<file path="src/rtl/fir_pkg.sv">
// Shared constants and sample types for the FIR output conditioning stage.
// Latency: none (package only).
// Backpressure: not applicable.
//
// Holds the Q4.18 input and Q2.10 output formats, the round-half-up constant
// for the 8-bit requantizing shift, and the output clamp limits.
package fir_pkg;

    localparam int IN_W     = 22;
    localparam int IN_FRAC  = 18;
    localparam int OUT_W    = 12;
    localparam int OUT_FRAC = 10;

    // Fraction bits dropped by requantization.
    localparam int SHIFT    = IN_FRAC - OUT_FRAC;
    // Half an output LSB, expressed in input LSBs.
    localparam int RND      = 1 << (IN_FRAC - OUT_FRAC - 1);

    localparam int OUT_MAX  = (1 << (OUT_W - 1)) - 1;
    localparam int OUT_MIN  = -(1 << (OUT_W - 1));

    typedef logic signed [IN_W-1:0]  in_sample_t;
    typedef logic signed [OUT_W-1:0] out_sample_t;

endpackage

</file>
<file path="src/rtl/fir_out_decim_if.sv">
// Output stream bundle: Q2.10 sample with a valid/ready handshake.
// Latency: none (wiring only).
// Backpressure: the slave holds off the master by keeping out_ready low.
//
// master: drives out_data/out_valid, samples out_ready.
// slave : samples out_data/out_valid, drives out_ready.
interface fir_out_decim_if #(
    parameter int OUT_W = fir_pkg::OUT_W
);
    logic [OUT_W-1:0] out_data;
    logic             out_valid;
    logic             out_ready;

    modport master (output out_data, output out_valid, input out_ready);
    modport slave  (input out_data, input out_valid, output out_ready);

endinterface

</file>
<file path="src/rtl/fir_out_fifo.sv">
// Synchronous circular-buffer FIFO with push/pop, full/empty and level.
// Latency: a pushed word is visible at the head one cycle after the push edge.
// Backpressure: a push while full is accepted only if a pop happens the same cycle.
//
// Ports: clk, rstn (sync, active-low); push_vld_i/push_dat_i write side;
// pop_rdy_i consumer ready; head_dat_o (0 when empty), empty_o, full_o, level_o.
module fir_out_fifo #(
    parameter int W     = 12,
    parameter int DEPTH = 4
) (
    input  logic                       clk,
    input  logic                       rstn,
    input  logic                       push_vld_i,
    input  logic [W-1:0]               push_dat_i,
    input  logic                       pop_rdy_i,
    output logic [W-1:0]               head_dat_o,
    output logic                       empty_o,
    output logic                       full_o,
    output logic [$clog2(DEPTH):0]     level_o
);
    localparam int AW = $clog2(DEPTH);

    logic [W-1:0]  mem_q [DEPTH];
    logic [AW-1:0] wr_ptr_q, rd_ptr_q;
    logic [AW:0]   cnt_q;
    logic          push, pop;

    assign empty_o = (cnt_q == '0);
    assign full_o  = (cnt_q == (AW+1)'(DEPTH));
    assign pop     = pop_rdy_i & ~empty_o;
    // A pop frees a slot in the same cycle, so a full FIFO can still accept.
    assign push    = push_vld_i & (~full_o | pop);

    always_ff @(posedge clk) begin
        if (!rstn) begin
            wr_ptr_q <= '0;
            rd_ptr_q <= '0;
            cnt_q    <= '0;
        end else begin
            // DEPTH is a power of two, so pointers wrap naturally.
            if (push) wr_ptr_q <= wr_ptr_q + AW'(1);
            if (pop)  rd_ptr_q <= rd_ptr_q + AW'(1);
            cnt_q <= cnt_q + (AW+1)'(push) - (AW+1)'(pop);
        end
    end

    // Storage needs no reset: entries are only read while counted valid.
    always_ff @(posedge clk) begin
        if (push) mem_q[wr_ptr_q] <= push_dat_i;
    end

    // Forced to zero when empty so the head is well defined after reset.
    assign head_dat_o = empty_o ? '0 : mem_q[rd_ptr_q];
    assign level_o    = cnt_q;

endmodule

</file>
<file path="src/rtl/fir_out_decim.sv">
// FIR output conditioning: decimate by DECIM, requantize Q4.18 -> Q2.10 (round half up), buffer.
// Latency: 2 cycles from a kept input sample to out_valid (one requant register + FIFO).
// Backpressure: out_ready stalls the FIFO; kept samples arriving while full are dropped (drop_flag).
//
// Ports: clk, rstn (sync, active-low); in_data/in_valid filter result; phase_clr restarts the
// decimation phase; out_if (master) carries out_data/out_valid/out_ready; fifo_level occupancy;
// drop_flag and sat_flag are sticky until reset.
// Build option: define FIR_OUT_SAT_EN to clamp out-of-range results and enable sat_flag;
// otherwise results wrap to OUT_W bits and sat_flag is constant 0.
module fir_out_decim #(
    parameter int DECIM      = 2,
    parameter int FIFO_DEPTH = 4,
    parameter int IN_W       = fir_pkg::IN_W,
    parameter int OUT_W      = fir_pkg::OUT_W
) (
    input  logic                          clk,
    input  logic                          rstn,
    input  logic signed [IN_W-1:0]        in_data,
    input  logic                          in_valid,
    input  logic                          phase_clr,
    fir_out_decim_if.master               out_if,
    output logic [$clog2(FIFO_DEPTH):0]   fifo_level,
    output logic                          drop_flag,
    output logic                          sat_flag
);
    import fir_pkg::*;

    localparam int PW = (DECIM > 1) ? $clog2(DECIM) : 1;
    localparam int TW = IN_W + 1;

    // ---------------- decimation ----------------
    logic [PW-1:0] phase_q, phase_d, phase_eff;
    logic          keep;

    always_comb begin
        // phase_clr makes this cycle behave as phase 0, then counting resumes from it.
        phase_eff = phase_clr ? '0 : phase_q;
        keep      = in_valid && (phase_eff == '0);
        phase_d   = phase_eff;
        if (in_valid) begin
            phase_d = (phase_eff == PW'(DECIM - 1)) ? '0 : phase_eff + PW'(1);
        end
    end

    // ---------------- requantize ----------------
    logic signed [TW-1:0] sum, t;
    logic [OUT_W-1:0]     q_d;

    // One extra bit keeps the rounding add from overflowing at full scale.
    assign sum = {in_data[IN_W-1], in_data} + TW'(RND);
    assign t   = sum >>> SHIFT;

`ifdef FIR_OUT_SAT_EN
    localparam logic signed [TW-1:0] T_MAX = TW'(OUT_MAX);
    localparam logic signed [TW-1:0] T_MIN = TW'(OUT_MIN);
    localparam logic [OUT_W-1:0]     O_MAX = OUT_W'(OUT_MAX);
    localparam logic [OUT_W-1:0]     O_MIN = OUT_W'(OUT_MIN);

    logic sat_now;
    logic sat_q;

    always_comb begin
        sat_now = 1'b0;
        q_d     = t[OUT_W-1:0];
        if (t > T_MAX) begin
            sat_now = 1'b1;
            q_d     = O_MAX;
        end else if (t < T_MIN) begin
            sat_now = 1'b1;
            q_d     = O_MIN;
        end
    end

    // Only samples that survive decimation can raise the flag.
    always_ff @(posedge clk) begin
        if (!rstn) sat_q <= 1'b0;
        else       sat_q <= sat_q | (keep & sat_now);
    end

    assign sat_flag = sat_q;
`else
    logic unused_t_hi;

    // Two's-complement wrap: high bits of t are intentionally discarded.
    assign q_d         = t[OUT_W-1:0];
    assign unused_t_hi = ^t[TW-1:OUT_W];
    assign sat_flag    = 1'b0;
`endif

    // ---------------- requant register ----------------
    logic [OUT_W-1:0] q_reg_q;
    logic             q_vld_q;

    always_ff @(posedge clk) begin
        if (!rstn) begin
            phase_q <= '0;
            q_vld_q <= 1'b0;
            q_reg_q <= '0;
        end else begin
            phase_q <= phase_d;
            q_vld_q <= keep;
            if (keep) q_reg_q <= q_d;
        end
    end

    // ---------------- output FIFO ----------------
    logic fifo_empty, fifo_full;
    logic drop_q;

    fir_out_fifo #(
        .W     (OUT_W),
        .DEPTH (FIFO_DEPTH)
    ) u_fifo (
        .clk        (clk),
        .rstn       (rstn),
        .push_vld_i (q_vld_q),
        .push_dat_i (q_reg_q),
        .pop_rdy_i  (out_if.out_ready),
        .head_dat_o (out_if.out_data),
        .empty_o    (fifo_empty),
        .full_o     (fifo_full),
        .level_o    (fifo_level)
    );

    // out_valid is a pure function of occupancy, never of out_ready.
    assign out_if.out_valid = ~fifo_empty;

    // A sample is lost only when full and the consumer is not draining this cycle.
    always_ff @(posedge clk) begin
        if (!rstn) drop_q <= 1'b0;
        else       drop_q <= drop_q | (q_vld_q & fifo_full & ~out_if.out_ready);
    end

    assign drop_flag = drop_q;

endmodule

</file>
<file path="src/flat_wrapper.sv">
// flat-port wrapper written by rule: the top's interface ports become plain ports
module fir_out_decim_flat import fir_pkg::*;
#(
    parameter int DECIM      = 2,
    parameter int FIFO_DEPTH = 4,
    parameter int IN_W       = fir_pkg::IN_W,
    parameter int OUT_W      = fir_pkg::OUT_W
)
  (clk, rstn, in_data, in_valid, phase_clr, fifo_level, drop_flag, sat_flag, out_if_out_data, out_if_out_valid, out_if_out_ready);
  fir_out_decim_if #(.OUT_W(OUT_W)) out_if_i ();
  input  logic clk;
  input  logic rstn;
  input  logic signed [IN_W-1:0] in_data;
  input  logic in_valid;
  input  logic phase_clr;
  output logic [$clog2(FIFO_DEPTH):0] fifo_level;
  output logic drop_flag;
  output logic sat_flag;
  output wire logic [$bits(out_if_i.out_data)-1:0] out_if_out_data;
  output wire logic [$bits(out_if_i.out_valid)-1:0] out_if_out_valid;
  input wire logic [$bits(out_if_i.out_ready)-1:0] out_if_out_ready;
  assign out_if_out_data = out_if_i.out_data;
  assign out_if_out_valid = out_if_i.out_valid;
  assign out_if_i.out_ready = out_if_out_ready;
  fir_out_decim #(.DECIM(DECIM), .FIFO_DEPTH(FIFO_DEPTH), .IN_W(IN_W), .OUT_W(OUT_W)) u_core (.clk(clk), .rstn(rstn), .in_data(in_data), .in_valid(in_valid), .phase_clr(phase_clr), .out_if(out_if_i), .fifo_level(fifo_level), .drop_flag(drop_flag), .sat_flag(sat_flag));
endmodule
</file>
<file path="config.mk">
export PLATFORM = ihp-sg13g2
export DESIGN_NAME = fir_out_decim_flat
export DESIGN_NICKNAME = d
export VERILOG_FILES = /design/src/rtl/fir_pkg.sv /design/src/rtl/fir_out_decim_if.sv /design/src/rtl/fir_out_fifo.sv /design/src/rtl/fir_out_decim.sv /design/src/flat_wrapper.sv
export SDC_FILE = /design/constraint.sdc
export NUM_CORES = 1
export LEC_CHECK = 0
export ABC_CLOCK_PERIOD_IN_PS = 3350
export BUFFER_PORTS_ARGS = -buffer_cell sg13g2_buf_4
export CAP_MARGIN = 5
export CORE_ASPECT_RATIO = 0.6
export CORE_MARGIN = 22
export CORE_UTILIZATION = 61
export DETAILED_ROUTE_END_ITERATION = 7
export GPL_TIMING_DRIVEN = 0
export PLACE_DENSITY = 0.95
export SLEW_MARGIN = 20
export SYNTH_ARGS = -nofsm -noshare
export SYNTH_HDL_FRONTEND = slang
export SYNTH_SLANG_ARGS = --single-unit
</file>
<file path="constraint.sdc">
create_clock -name clk -period 3.35 [get_ports clk]
set_clock_uncertainty 0.05 [all_clocks]
set_input_delay 0.335 -clock clk [delete_from_list [all_inputs] [get_ports clk]]
set_output_delay 0.335 -clock clk [all_outputs]
set_load 0.1 [all_outputs]
</file>
After elaboration in Yosys (flattened, before gate mapping)
Memory sizes are Yosys's and may differ from the RTL's. A register that Yosys moved wholly into a read port is not among the register bits.
Index checks and enable logic that the tools add are counted.
- bits in registers: 22
- bits in latches: 0
- memory bits (writable): 48
- bits in read-only memories: 0
- input bits: 27
- output and inout bits: 18
- word-level logic and storage cells: 35
- memories kept: 1
- $add $sub $neg: 6
- $mul: 0
- divide/modulo/power cells: 0
- magnitude comparators: 0
- equal/unequal tests: 1
- shift operators: 0
- muxes and demuxes: 8
- bitwise gates (word level): 10
- reductions and logical operators: 2
- memory list (name ; words ; bits a word ; rd ports ; clocked after memory_dff ; write ports ; line ; RTL):
    u_core.u_fifo.mem_q ; 4 ; 12 ; 1 ; 1 ; 1 ; fir_out_fifo.sv:23 ; logic [W-1:0] mem_q [DEPTH];
- operators with widths (cell ; number):
    $add 20x9->20 const B ; 1
    $mux 12 ; 1
    $mux 1 ; 5
    $add 2x1->2 const B ; 2
    $and 1x1->1 ; 4
    $mux 2 ; 2
    $not 1->1 ; 4
    $add 3x1->3 ; 1
    $eq 3x3->1 const B ; 1
    $logic_not 3->1 ; 1
    $sub 3x1->3 ; 1
    $or 1x1->1 ; 2
    $add 1x1->1 const B ; 1
    $logic_and 1x1->1 ; 1

Longest topological paths before layout
Gate-level depths: netlist (run 1).
- depth in word-level cells: 7
- mapped depth: 6
- mapped depth without buffers: 4

Hierarchy
From an unflattened synthesis (run 1), not the netlist that was laid out.
- cells, all modules: 279
- area total of the unflattened synthesis: 6321.4 um^2
- modules (own cells, without submodules) (module ; instances ; cells an instance ; area each (um^2) ; seq. area each (um^2)):
    fir_out_fifo ; 1 ; 186 ; 4844.4 ; 2792.4
    fir_out_decim ; 1 ; 93 ; 1476.9 ; 734.8

Least setup slack after synthesis (run 1)
Ideal clock, no wire load.
- path type: register to output
- start: register u_core.u_fifo.cnt_q[1] (netlist: u_core.u_fifo.level_o[1])
- end: output out_if_out_data[10]
- arrival: 1.702 ns
- data required time: 2.965 ns
- slack: 1.263 ns
- cell stages (with the launch flop): 5
- path buffers: 2
- cell sequence: dfrbpq_1 or3_2 buf_1 buf_1 and2_1
- cells in the longest elaborated chain, start to end: 2
- RTL lines (what ; line ; RTL):
    start, declared ; fir_out_fifo.sv:25 ; logic [AW:0] cnt_q;
    start signal, assigned ; fir_out_fifo.sv:43 ; cnt_q <= cnt_q + (AW+1)'(push) - (AW+1)'(pop);
    $logic_not 3->1 ; fir_out_fifo.sv:28 ; assign empty_o = (cnt_q == '0);
    $mux 12 ; fir_out_fifo.sv:53 ; assign head_dat_o = empty_o ? '0 : mem_q[rd_ptr_q];
    end, declared ; flat_wrapper.sv:19 ; output wire logic [$bits(out_if_i.out_data)-1:0] out_if_out_data;
Every way passes these cells.

==> summary.txt, run 1 <==
Synth
  • Avg Cell Area, Syn: 23.42 µm²
  • Synthesized area: 0.006254 mm²
  • Simple-gate share of the synthesized area: 0.1010
  • Yosys Warn Count: 1
  • Number of synthesized register bits: 72
  • Largest family of logic cells by synthesized area: multiplexers
  • Compound-Gate Fraction of Synth Area: 0.04265
  • Sequential element share of the synthesized area: 0.5640
  • Cells after synthesis: 267
  • Xor/xnor share of the synthesized area: 0.03713
  • Proportion of synthesized area in mux cells: 0.2167
  • Synth unique cells: 31

STA
  • Fmax: 472.8 MHz
  • Relative slew slack: 0.8389
  • # setup viols final: 0
  • Fin Setup TNS: 0 ns
  • Max-fanout violation count: 1
  • RSZ-0062 raised after global routing: false
  • Min Hold Slack: 0.1126 ns
  • Tmin final: 2.115 ns
  • Final hold vios: 0
  • Fin crit share: 0.6314
  • Final Max Slew Viols: 0
  • Slew @ Worst Pin: 0.4040 ns

Floorplanning
  • Site row count: 20
  • Core Box Area: 0.009870 mm²
  • Initial cell density of the core: 0.6336
  • N_taps: 0
  • # IOs: 45
  • Die W: ~170 µm
  • Die Y: roughly 120 µm
  • Die area: 0.02139 mm²

Worst setup path
  • R2r endpoint: u_core.u_fifo.mem_q[2][5]
  • CP Capture Type: output pin
  • Setup Crit Path Kind: reg -> out
  • Startpoint types: flop
  • Internal reg-to-reg setup slack: between 1.5 and 2 ns
  • R2R depth: 6
  • Crit Reg-Reg Startpoint: u_core.u_fifo.level_o[0]
  • WP data required: 2.96 ns
  • Crit Path Max Fanout: 8
  • CP Data Arrival Time: 1.73 ns

Clock tree
  • CTS max path bufs: 2
  • Skew-Pair Late Insertion Delay: about 0.33 ns
  • CTS Root Cell: buf_4
  • Clock-pin slew on the worst setup and hold paths: roughly 0.03 ns
  • Post-CTS sizing: 0
  • H-tree Lvls: 4
  • # clock sinks: 72
  • # Post-CTS Setup Buffers: 0
  • Num CTS Buffers: 17
  • CTS tree: built
  • Post-CTS Hold Buffers: 0

Place
  • IO Port Bufs: 34
  • DP Wirelength: between 8000 and 9000 µm
  • RePlAce Congestion: 0.5316
  • Placed insts: 383

Power and ir drop
  • Total power: between 2 and 2.5 mW
  • Clock share of power: 0.281
  • PD cells: between 200 and 300 mW/mm²
  • Int Pwr: 1.773 mW
  • Max IR drop VDD: 1.891 mV
  • Leakage: 195.1 nW
  • Seq pwr share: 0.631
  • P_sw: roughly 360 µW
  • Comb power frac: 0.089
  • Sw Share: 0.1677

Worst hold path
  • Hold Path Sink: u_core.q_reg_q[5]
  • Class of the tightest hold or removal check: in -> reg
  • WHS Path Cells: 3
  • Hold_sp: rstn

Drt
  • Wl on Metal2: 5249 µm
  • Vias/cell: 5.578
  • Wirelength, routed: between 10000 and 15000 µm
  • Metal3 wire len: 5110 µm
  • DR WL/cell: 25.95 µm
  • Via count: approximately 2300
  • Routed wl Metal4: about 230 µm
  • DRC: 0
  • ANT nets after route: 0
  • Router iterations before antenna repair: 4
  • 1st-iter DRT viols: 77

Status
  • Status: complete, but fails checks
  • Failing checks: max-fanout violations

Global routing
  • GRT Total Usage: 0.07027
  • GR Overflow Total: 0
  • Initial antenna violation count: 0
  • First-pass GRT wire length: between 15000 and 20000 µm
  • Pin count of the biggest net entering global routing: 17
  • Vias in the first global route: 2469

Final layout
  • Final nets: around 430
  • Ant. Diodes: 0
  • Area Overhead vs Synth: 24.37%
  • Cell Count, Final, Fillers Out: 408
  • Layout Utilization: 0.7881
  • Share of cells above drive strength 1: 0.1642

Job
  • Maxcap violations: 0
-- power by group through the flow --
stage | combinational, mW | sequential, mW | clock (mW)
finish | 0.189 | 1.34 | 0.598
global route | 0.204 | 1.35 | 0.642
CTS | 0.188 | 1.34 | 0.607
detailed placement | 0.187 | 1.36 | 0
global placement | 0.177 | 1.35 | 0
floorplan | 0.143 | 1.34 | 0
-- synth_stat cells --
cell type	instances	area share
dfrbpq_1	72	0.56
mux2_1	44	0.13
and2_1	20	0.029
a21oi_1	14	0.020
o21ai_1	14	0.020
mux4_1	12	0.073
nor2_1	10	0.012
xnor2_1	9	0.021
buf_1	8	0.0093
nand2_1	7	0.0081
xor2_1	7	0.016
nor3_1	6	0.0087
buf_8	5	0.019
inv_1	5	0.0044
mux2_2	5	0.016
nand2b_1	4	0.0058
nand3_1	4	0.0058
nand4_1	3	0.0052
nand3b_1	2	0.0041
nor3_2	2	0.0052
nor4_1	2	0.0035
or3_1	2	0.0041
or3_2	2	0.0046
a21o_1	1	0.0020
and4_1	1	0.0023
buf_2	1	0.0015
buf_4	1	0.0023
nor2b_1	1	0.0015
or2_1	1	0.0015
tiehi	1	0.0012
tielo	1	0.0012
-- how the worst max path moves through the flow --
stage                     slack, ns                   to  cells after the start
after CTS                      1.20   out_if_out_data[6]                      6
after global placement         1.87   out_if_out_data[4]                      5
final                          1.23   out_if_out_data[6]                      6
after detailed placement       1.59   out_if_out_data[4]                      6
after floorplan                1.26  out_if_out_data[10]                      4
after global routing           1.11   out_if_out_data[6]                      6
-- critical path: stages (launching register included) --
cell and delay [ns]:
dfrbpq_1 0.17, buf_1 0.15, buf_4 0.16, buf_1 0.34, mux4_1 0.34, and2_1 0.10, buf_4 0.14
-- state kept, by name (all words and copies together), names as in the netlist, named ones only --
register,count
u_core.u_fifo.wr_ptr_q,2
u_core.q_vld_q,1
u_core.drop_flag,1
u_core.u_fifo.level_o,3
u_core.q_reg_q,12
u_core.u_fifo.rd_ptr_q,2
u_core.phase_q,1
u_core.u_fifo.mem_q,48
-- per-stage QoR --
stage / area, µm² / worst slack (ns)
after floorplan: 6770 / 1.263
after global placement: 7263 / 1.868
after detailed placement: 7343 / 1.591
after CTS: 7778 / 1.199
after global routing: 7778 / 1.110
final: 7778 / 1.235
-- area by class of cell --
cell class,count,area [µm²]
timing repair buffer,45,573.4
clock inverter,8,43.55
sequential,72,3527
buffer,15,199.6
clock buffer,17,391.9
inverter,5,27.22
tie,73,529.8
multi-input combinational,173,2486
fill,344,2092
-- metal layers --
metal / track usage / part of all wire
Metal5: 0 / 0
Metal4: 0 / 0.022
Metal3: 0.1254 / 0.48
Metal2: 0.1589 / 0.50
-- cells in the final DEF (no fill, tap or decap), types with 2 or more instances in the layout --
cell	n
nand3b_1	2
xnor2_1	9
and2_1	20
nor4_1	2
mux4_1	12
nor2_1	10
inv_1	13
a21oi_1	14
mux2_1	44
nand4_1	3
buf_1	19
o21ai_1	14
dfrbpq_1	72
nand3_1	4
buf_8	21
or3_2	2
nand2_1	7
buf_4	36
xor2_1	7
nor3_1	6
or3_1	2
mux2_2	5
nand2b_1	4
tiehi	72
nor3_2	2
-- cell families (layout without fill, tap and decap cells) --
logic type / Yosys count / after routing
AOI/OAI and AO/OA: 29 / 29
other: 2 / 73
and+or+nand+nor: 67 / 67
muxes: 61 / 61
buffers and inverters: 20 / 90
DFF: 72 / 72
xor gates and xnor gates: 16 / 16
(Power assumes the default switching activity.)
==> run 2: changes to the inputs <==
--- a/config.mk
+++ b/config.mk
@@ -5,15 +5,15 @@
 export SDC_FILE = /design/constraint.sdc
 export NUM_CORES = 1
 export LEC_CHECK = 0
-export ABC_CLOCK_PERIOD_IN_PS = 3350
+export ABC_CLOCK_PERIOD_IN_PS = 1700
 export BUFFER_PORTS_ARGS = -buffer_cell sg13g2_buf_4
 export CAP_MARGIN = 5
 export CORE_ASPECT_RATIO = 0.6
 export CORE_MARGIN = 22
-export CORE_UTILIZATION = 61
+export CORE_UTILIZATION = 52
 export DETAILED_ROUTE_END_ITERATION = 7
 export GPL_TIMING_DRIVEN = 0
-export PLACE_DENSITY = 0.95
+export PLACE_DENSITY = 0.88
 export SLEW_MARGIN = 20
 export SYNTH_ARGS = -nofsm -noshare
 export SYNTH_HDL_FRONTEND = slang
==> constraint.sdc (replaced) <==
create_clock -name clk -period 1.7 [get_ports clk]
set_clock_uncertainty 0.05 [all_clocks]
set_input_delay 0.17 -clock clk [delete_from_list [all_inputs] [get_ports clk]]
set_output_delay 0.17 -clock clk [all_outputs]
set_load 0.1 [all_outputs]
==> run 2 against run 1 <==
  * Critical path depth is the same
  * First-iteration DRC count grew 56%
  * Wire length grew 2.8%
  * Die area grew 12%
  * Highest routed layer unchanged
  * Register-to-register slack lost 1.6 ns
  * Combinational power grew 98%
  * Setup slack lost 1.1 ns
  * Sequential power grew 99%
  * The flow still finishes with violations (max-fanout violations)
  * Non-clock buffer count grew 1
  * Clock power grew to 3.3 times the previous value
  * Via count grew 1.0%
==> summary.txt, run 2 (same netlist as run 1, synthesis figures left out) <==
Worst setup path
  • CP Capture Type: output pin
  • Setup Crit Path Kind: reg -> out
  • CP Data Arrival Time: 1.36 ns
  • Cells along the critical path: or3_2 > buf_1 > buf_2 > buf_2 > and2_2 > buf_4
  • R2r endpoint: u_core.u_fifo.mem_q[0][6]
  • Slowest CP cell: dfrbpq_2
  • CP max stage delay: 0.23 ns
  • WP buf/inv: 4
  • Startpoint types: flop
  • Internal reg-to-reg setup slack: 0.24 ns
  • Crit Reg-Reg Startpoint: u_core.u_fifo.level_o[1]
  • CP dominant cell by count: buf_2
  • Crit Path Max Fanout: 8
  • R2R depth: 6
  • WP data required: 1.48 ns
  • Crit path max-delay family: buffers and inverters

Floorplanning
  • # IOs: between 40 and 50
  • Site row count: 22
  • Initial cell density of the core: 0.5329
  • Die W: 185.6 µm
  • N_taps: 0
  • Die Y: 129.0 µm
  • Core Box Area: approximately 0.012 mm²
  • Die area: 0.02393 mm²

Status
  • Status: complete, but fails checks
  • Failing checks: max-fanout violations

Power and ir drop
  • Int Pwr: 4.199 mW
  • Sw Share: 0.1649
  • Clock share of power: 0.397
  • Seq pwr share: 0.528
  • Max IR drop VDD: 12.30 mV
  • P_sw: 829.4 µW
  • Comb power frac: 0.074
  • PD cells: 613.6 mW/mm²
  • Leakage: 289.2 nW

Final layout
  • Final nets: 430
  • Layout Utilization: 0.6984
  • Fill count: 501
  • Reg with most FFs: u_core.u_fifo.mem_q
  • Area Overhead vs Synth: 31.04%
  • Largest register FFs: 48
  • Register area: 0.003533 mm²
  • Ant. Diodes: 0
  • Commonest non-fill, non-tap cell in the layout: tiehi
  • Most frequent cells in the layout: tiehi, dfrbpq_1, mux2_1
  • Area of the multi-input gates: about 0.0025 mm²
  • Share of cells above drive strength 1: 0.2029

Clock tree
  • # Post-CTS Setup Buffers: 0
  • # clock sinks: 72
  • CTS tree: built
  • Clock-pin slew on the worst setup and hold paths: 0.03 ns
  • CTS max path bufs: 2
  • Num CTS Buffers: 17
  • H-tree Lvls: 4
  • Skew-Pair Late Insertion Delay: 0.29 ns
  • CTS Root Cell: buf_8

STA
  • Relative slew slack: 0.8884
  • Fin crit share: 0.9323
  • Fmax: 630.9 MHz
  • Tmin final: 1.585 ns
  • Fin Setup TNS: 0 ns
  • Max-fanout violation count: 1
  • # setup viols final: 0
  • Final Max Slew Viols: 0
  • RSZ-0062 raised after global routing: false
  • Slew @ Worst Pin: 0.2798 ns
  • Final hold vios: 0

Worst hold path
  • WHS Path Cells: 3
  • Hold_sp: in_data[17]
  • Hold Path Sink: u_core.q_reg_q[9]
  • Class of the tightest hold or removal check: in -> reg

Drt
  • 1st-iter DRT viols: 120
  • Via count: 2299
  • Routed wl Metal4: approximately 230 µm
  • DRC: 0
  • ANT nets after route: 0
  • Vias/cell: 5.621
  • Wl on Metal2: 5467 µm
  • Metal3 wire len: between 5000 and 6000 µm
  • Router iterations before antenna repair: 4
  • Wirelength, routed: 10890 µm
  • DR WL/cell: 26.62 µm

Global routing
  • GRT Total Usage: 0.06578
  • First-pass GRT wire length: ~17000 µm
  • Initial antenna violation count: 0
  • Pin count of the biggest net entering global routing: 17
  • Vias in the first global route: 2497
  • GR Overflow Total: 0

Place
  • DP Wirelength: 8041 µm
  • IO Port Bufs: 34
  • RePlAce Congestion: 0.5302

Job
  • Maxcap violations: 0
run 2: changes by cell type in the layout (fill, tap and decap cells not counted):
cell,before,now
and2_1,20,11
and2_2,0,9
buf_1,19,15
buf_16,0,16
buf_2,1,4
buf_4,36,35
buf_8,21,7
dfrbpq_1,72,69
dfrbpq_2,0,3
dlygate4sd3_1,0,1
run 2: layer usage:
layer,vias to the layer above,global-route usage,share of wire
Metal3,37,0.1091,0.48
Metal1,1227,-,-
Metal5,-,0,0
Metal2,1035,0.1606,0.50
Metal4,0,0,0.021
run 2: repair_timing:
item / CTS / global route
cloned: 0 / 0
pin swaps: 0 / 0
setup endpoints to repair: 8 / 8
hold buffers: 1 / 0
gates resized for setup: 3 / 5
hold endpoints to repair: 3 / 0
run 2: through the flow:
stage	cell area (µm²)	instances	power [mW]	hold slack, ns	worst slack, ns
6_report	8196	409	5.029	0.05238	0.1150
5_1_grt	8196	409	5.163	0.04011	0.01769
4_1_cts	8179	409	5.052	0.04263	0.01730
3_5_place_dp	7361	383	3.040	0.2304	0.06697
3_3_place_gp	7281	372	3.013	0.2263	0.4462
2_1_floorplan	6788	338	2.920	0.2071	0.07247
run 2: cell type report:
class / count / area share
timing repair buffer: 46 / 0.07439
clock inverter: 8 / 0.005313
sequential: 72 / 0.4310
clock buffer: 17 / 0.09143
tie: 73 / 0.06464
inverter: 5 / 0.003321
buffer: 15 / 0.02457
multi-input combinational: 173 / 0.3053
run 2: tightest hold or removal path, cell delays in order:
cell and delay [ns]:
buf_4 0.06, xnor2_1 0.07, a21oi_1 0.05
run 2: worst max-delay path by stage:
stage	start	to	slack, ns	depth (start not counted)
2_1_floorplan	u_core.u_fifo.level_o[1]	out_if_out_data[10]	0.07	4
3_3_place_gp	flop	out_if_out_data[5]	0.45	5
5_1_grt	u_core.u_fifo.level_o[1]	out_if_out_data[5]	0.02	6
3_5_place_dp	flop	out_if_out_data[5]	0.07	6
6_report	u_core.u_fifo.level_o[1]	out_if_out_data[7]	0.12	6
4_1_cts	flop	out_if_out_data[5]	0.02	6
run 2: power groups by stage:
stage | Combinational [mW] | Clock (mW) | Sequential (mW)
CTS | 0.372 | 2.02 | 2.66
global placement | 0.352 | 0 | 2.66
finish | 0.375 | 2.00 | 2.66
floorplan | 0.284 | 0 | 2.64
global route | 0.404 | 2.09 | 2.67
detailed placement | 0.366 | 0 | 2.67
==> run 3: changes to the inputs <==
--- a/config.mk
+++ b/config.mk
@@ -10,10 +10,11 @@
 export CAP_MARGIN = 5
 export CORE_ASPECT_RATIO = 0.6
 export CORE_MARGIN = 22
-export CORE_UTILIZATION = 52
+export CORE_UTILIZATION = 34
 export DETAILED_ROUTE_END_ITERATION = 7
 export GPL_TIMING_DRIVEN = 0
-export PLACE_DENSITY = 0.88
+export PLACE_DENSITY = 0.64
+export REMOVE_ABC_BUFFERS = 1
 export SLEW_MARGIN = 20
 export SYNTH_ARGS = -nofsm -noshare
 export SYNTH_HDL_FRONTEND = slang
==> run 3 against run 2 <==
  * The run still ends with max-fanout violations unresolved
  * First-iteration DRC count shrank 36%
  * Global-route usage shrank 1.6 points
  * Highest routed layer unchanged
  * Non-clock buffer count shrank 6
  * Hold slack lost 0.0085 ns
  * Sequential cell count is the same
  * Clock power is essentially flat
  * Total power shrank 0.13%
  * Cell count shrank 1.5%
  * Maximum frequency grew 6.7%
  * Sequential power is essentially flat
  * Count of clock-buffer cells in the layout is the same
  * Wire length grew 3.9%
==> summary.txt, run 3 (same netlist as run 1, synthesis figures left out) <==
STA
  • Relative slew slack: 0.8655
  • RSZ-0062 raised after global routing: false
  • Tmin final: 1.486 ns
  • Final hold vios: 0
  • Slew @ Worst Pin: about 0.34 ns
  • Final Max Slew Viols: 0
  • Max-fanout violation count: 1
  • # setup viols final: 0
  • Fin Setup TNS: 0 ns
  • Fmax: 673.0 MHz
  • Fin crit share: 0.8740

Floorplanning
  • Die Y: 149.1 µm
  • N_taps: 0
  • Site row count: 27
  • Core Box Area: 0.01783 mm²
  • Initial cell density of the core: 0.3507
  • # IOs: 45
  • Die area: 0.03266 mm²
  • Die W: around 220 µm

Worst setup path
  • WP data required: 1.48 ns
  • Crit Path Max Fanout: 8
  • Startpoint types: flop
  • Setup Crit Path Kind: reg -> out
  • CP Capture Type: output pin
  • CP Data Arrival Time: around 1.3 ns

Final layout
  • Reg with most FFs: u_core.u_fifo.mem_q
  • Most frequent cells in the layout: dfrbpq_1, tiehi, mux2_1
  • Layout Utilization: 0.4492
  • Cell Count, Final, Fillers Out: 403
  • Ant. Diodes: 0
  • Area Overhead vs Synth: 28.08%
  • Share of cells above drive strength 1: 0.1514
  • Design area: between 0.008 and 0.009 mm²
  • Largest register FFs: 48
  • Final nets: 424

Global routing
  • Pin count of the biggest net entering global routing: 17
  • GRT Total Usage: 0.05020
  • Vias in the first global route: 2514
  • Initial antenna violation count: 0
  • First-pass GRT wire length: 17530 µm
  • GR Overflow Total: 0

Place
  • DP Wirelength: 8765 µm
  • Cell Area, Placed: 0.007216 mm²
  • RePlAce Congestion: 0.4980
  • Placed insts: ~380
  • IO Port Bufs: 34

Drt
  • Wirelength, routed: 11320 µm
  • DRC: 0
  • 1st-iter DRT viols: just under 80
  • Router iterations before antenna repair: 4
  • Via count: 2220
  • Routed wl Metal4: roughly 130 µm
  • ANT nets after route: 0
  • Vias/cell: 5.509
  • Metal3 wire len: 5591 µm
  • Wl on Metal2: between 5000 and 6000 µm
  • DR WL/cell: 28.08 µm

Power and ir drop
  • Sw Share: 0.1661
  • Seq pwr share: 0.527
  • Leakage: 671.4 nW
  • Comb power frac: 0.073
  • Int Pwr: 4.187 mW
  • P_sw: roughly 830 µW
  • Max IR drop VDD: roughly 3.6 mV
  • PD cells: 627.0 mW/mm²
  • Clock share of power: 0.400

Clock tree
  • CTS Root Cell: buf_8
  • CTS tree: built
  • # clock sinks: 72
  • Num CTS Buffers: 17
  • Clock-pin slew on the worst setup and hold paths: 0.03 ns
  • H-tree Lvls: 4
  • Skew-Pair Late Insertion Delay: slightly below 0.3 ns
  • CTS max path bufs: 2

Status
  • Failing checks: max-fanout violations
  • Status: complete, but fails checks

Job
  • Maxcap violations: 0

Worst hold path
  • Class of the tightest hold or removal check: in -> reg
run 3: changes by cell type in the layout (fill, tap and decap cells not counted), sizes merged:
cell         before  now
buf              77   72
dlygate4sd3       1    0
run 3: worst max-delay path: stages (launching register included):
cell and delay [ns]:
dfrbpq_1 0.20, buf_2 0.24, mux4_1 0.30, and2_1 0.09
buf_4 0.14
run 3: worst paths after layout:
kind	from	endpoint	slack [ns]	cells past startpoint
worst max register to register	u_core.u_fifo.level_o[1]	u_core.u_fifo.mem_q[2][11]	0.28	5
worst min-delay path	in_data[19]	u_core.q_reg_q[11]	0.04	3
worst min register to register	u_core.drop_flag	u_core.drop_flag	0.24	2
worst max-delay path	flop	out_if_out_data[11]	0.21	4
run 3: final cells by class:
cell class | count | area [µm²]
multi-input cells | 173 | 2486
inverters | 5 | 27.22
flip-flops and latches | 72 | 3527
tie cells | 73 | 529.8
repair buffers | 55 | 647.7
clock inverters | 8 | 43.55
clock buffers | 17 | 749.3
fillers | 1008 | 9821
run 3: layer usage:
layer / part of all wire / track usage
Metal5: 0 / 0
Metal4: 0.011 / 0
Metal2: 0.49 / 0.1135
Metal3: 0.49 / 0.08981
run 3: what timing repair did:
| action | 4_1_cts | 5_1_grt |
|---|---|---|
| setup buffers | 0 | 0 |
| hold buffers | 0 | 0 |
| resized for setup | 1 | 0 |
| endpoints found under the hold margin | 0 | 0 |
| setup endpoints to repair | 5 | 0 |
run 3: power groups by stage:
| stage | clock [mW] | sequential [mW] | combinational (mW) |
|---|---|---|---|
| 2_1_floorplan | 0 | 2.64 | 0.266 |
| 3_3_place_gp | 0 | 2.66 | 0.343 |
| 3_5_place_dp | 0 | 2.67 | 0.363 |
| 4_1_cts | 2.04 | 2.65 | 0.368 |
| 5_1_grt | 2.10 | 2.66 | 0.398 |
| 6_report | 2.01 | 2.65 | 0.367 |
run 3: stage by stage:
| stage | setup WS, ns | hold slack, ns | power (mW) |
|---|---|---|---|
| global placement | 0.1576 | 0.2357 | 3.006 |
| floorplan | 0.1124 | 0.2046 | 2.906 |
| CTS | 0.1433 | 0.02975 | 5.053 |
| detailed placement | 0.2477 | 0.2307 | 3.029 |
| global route | 0.09507 | 0.04196 | 5.166 |
| finish | 0.2141 | 0.04383 | 5.022 |
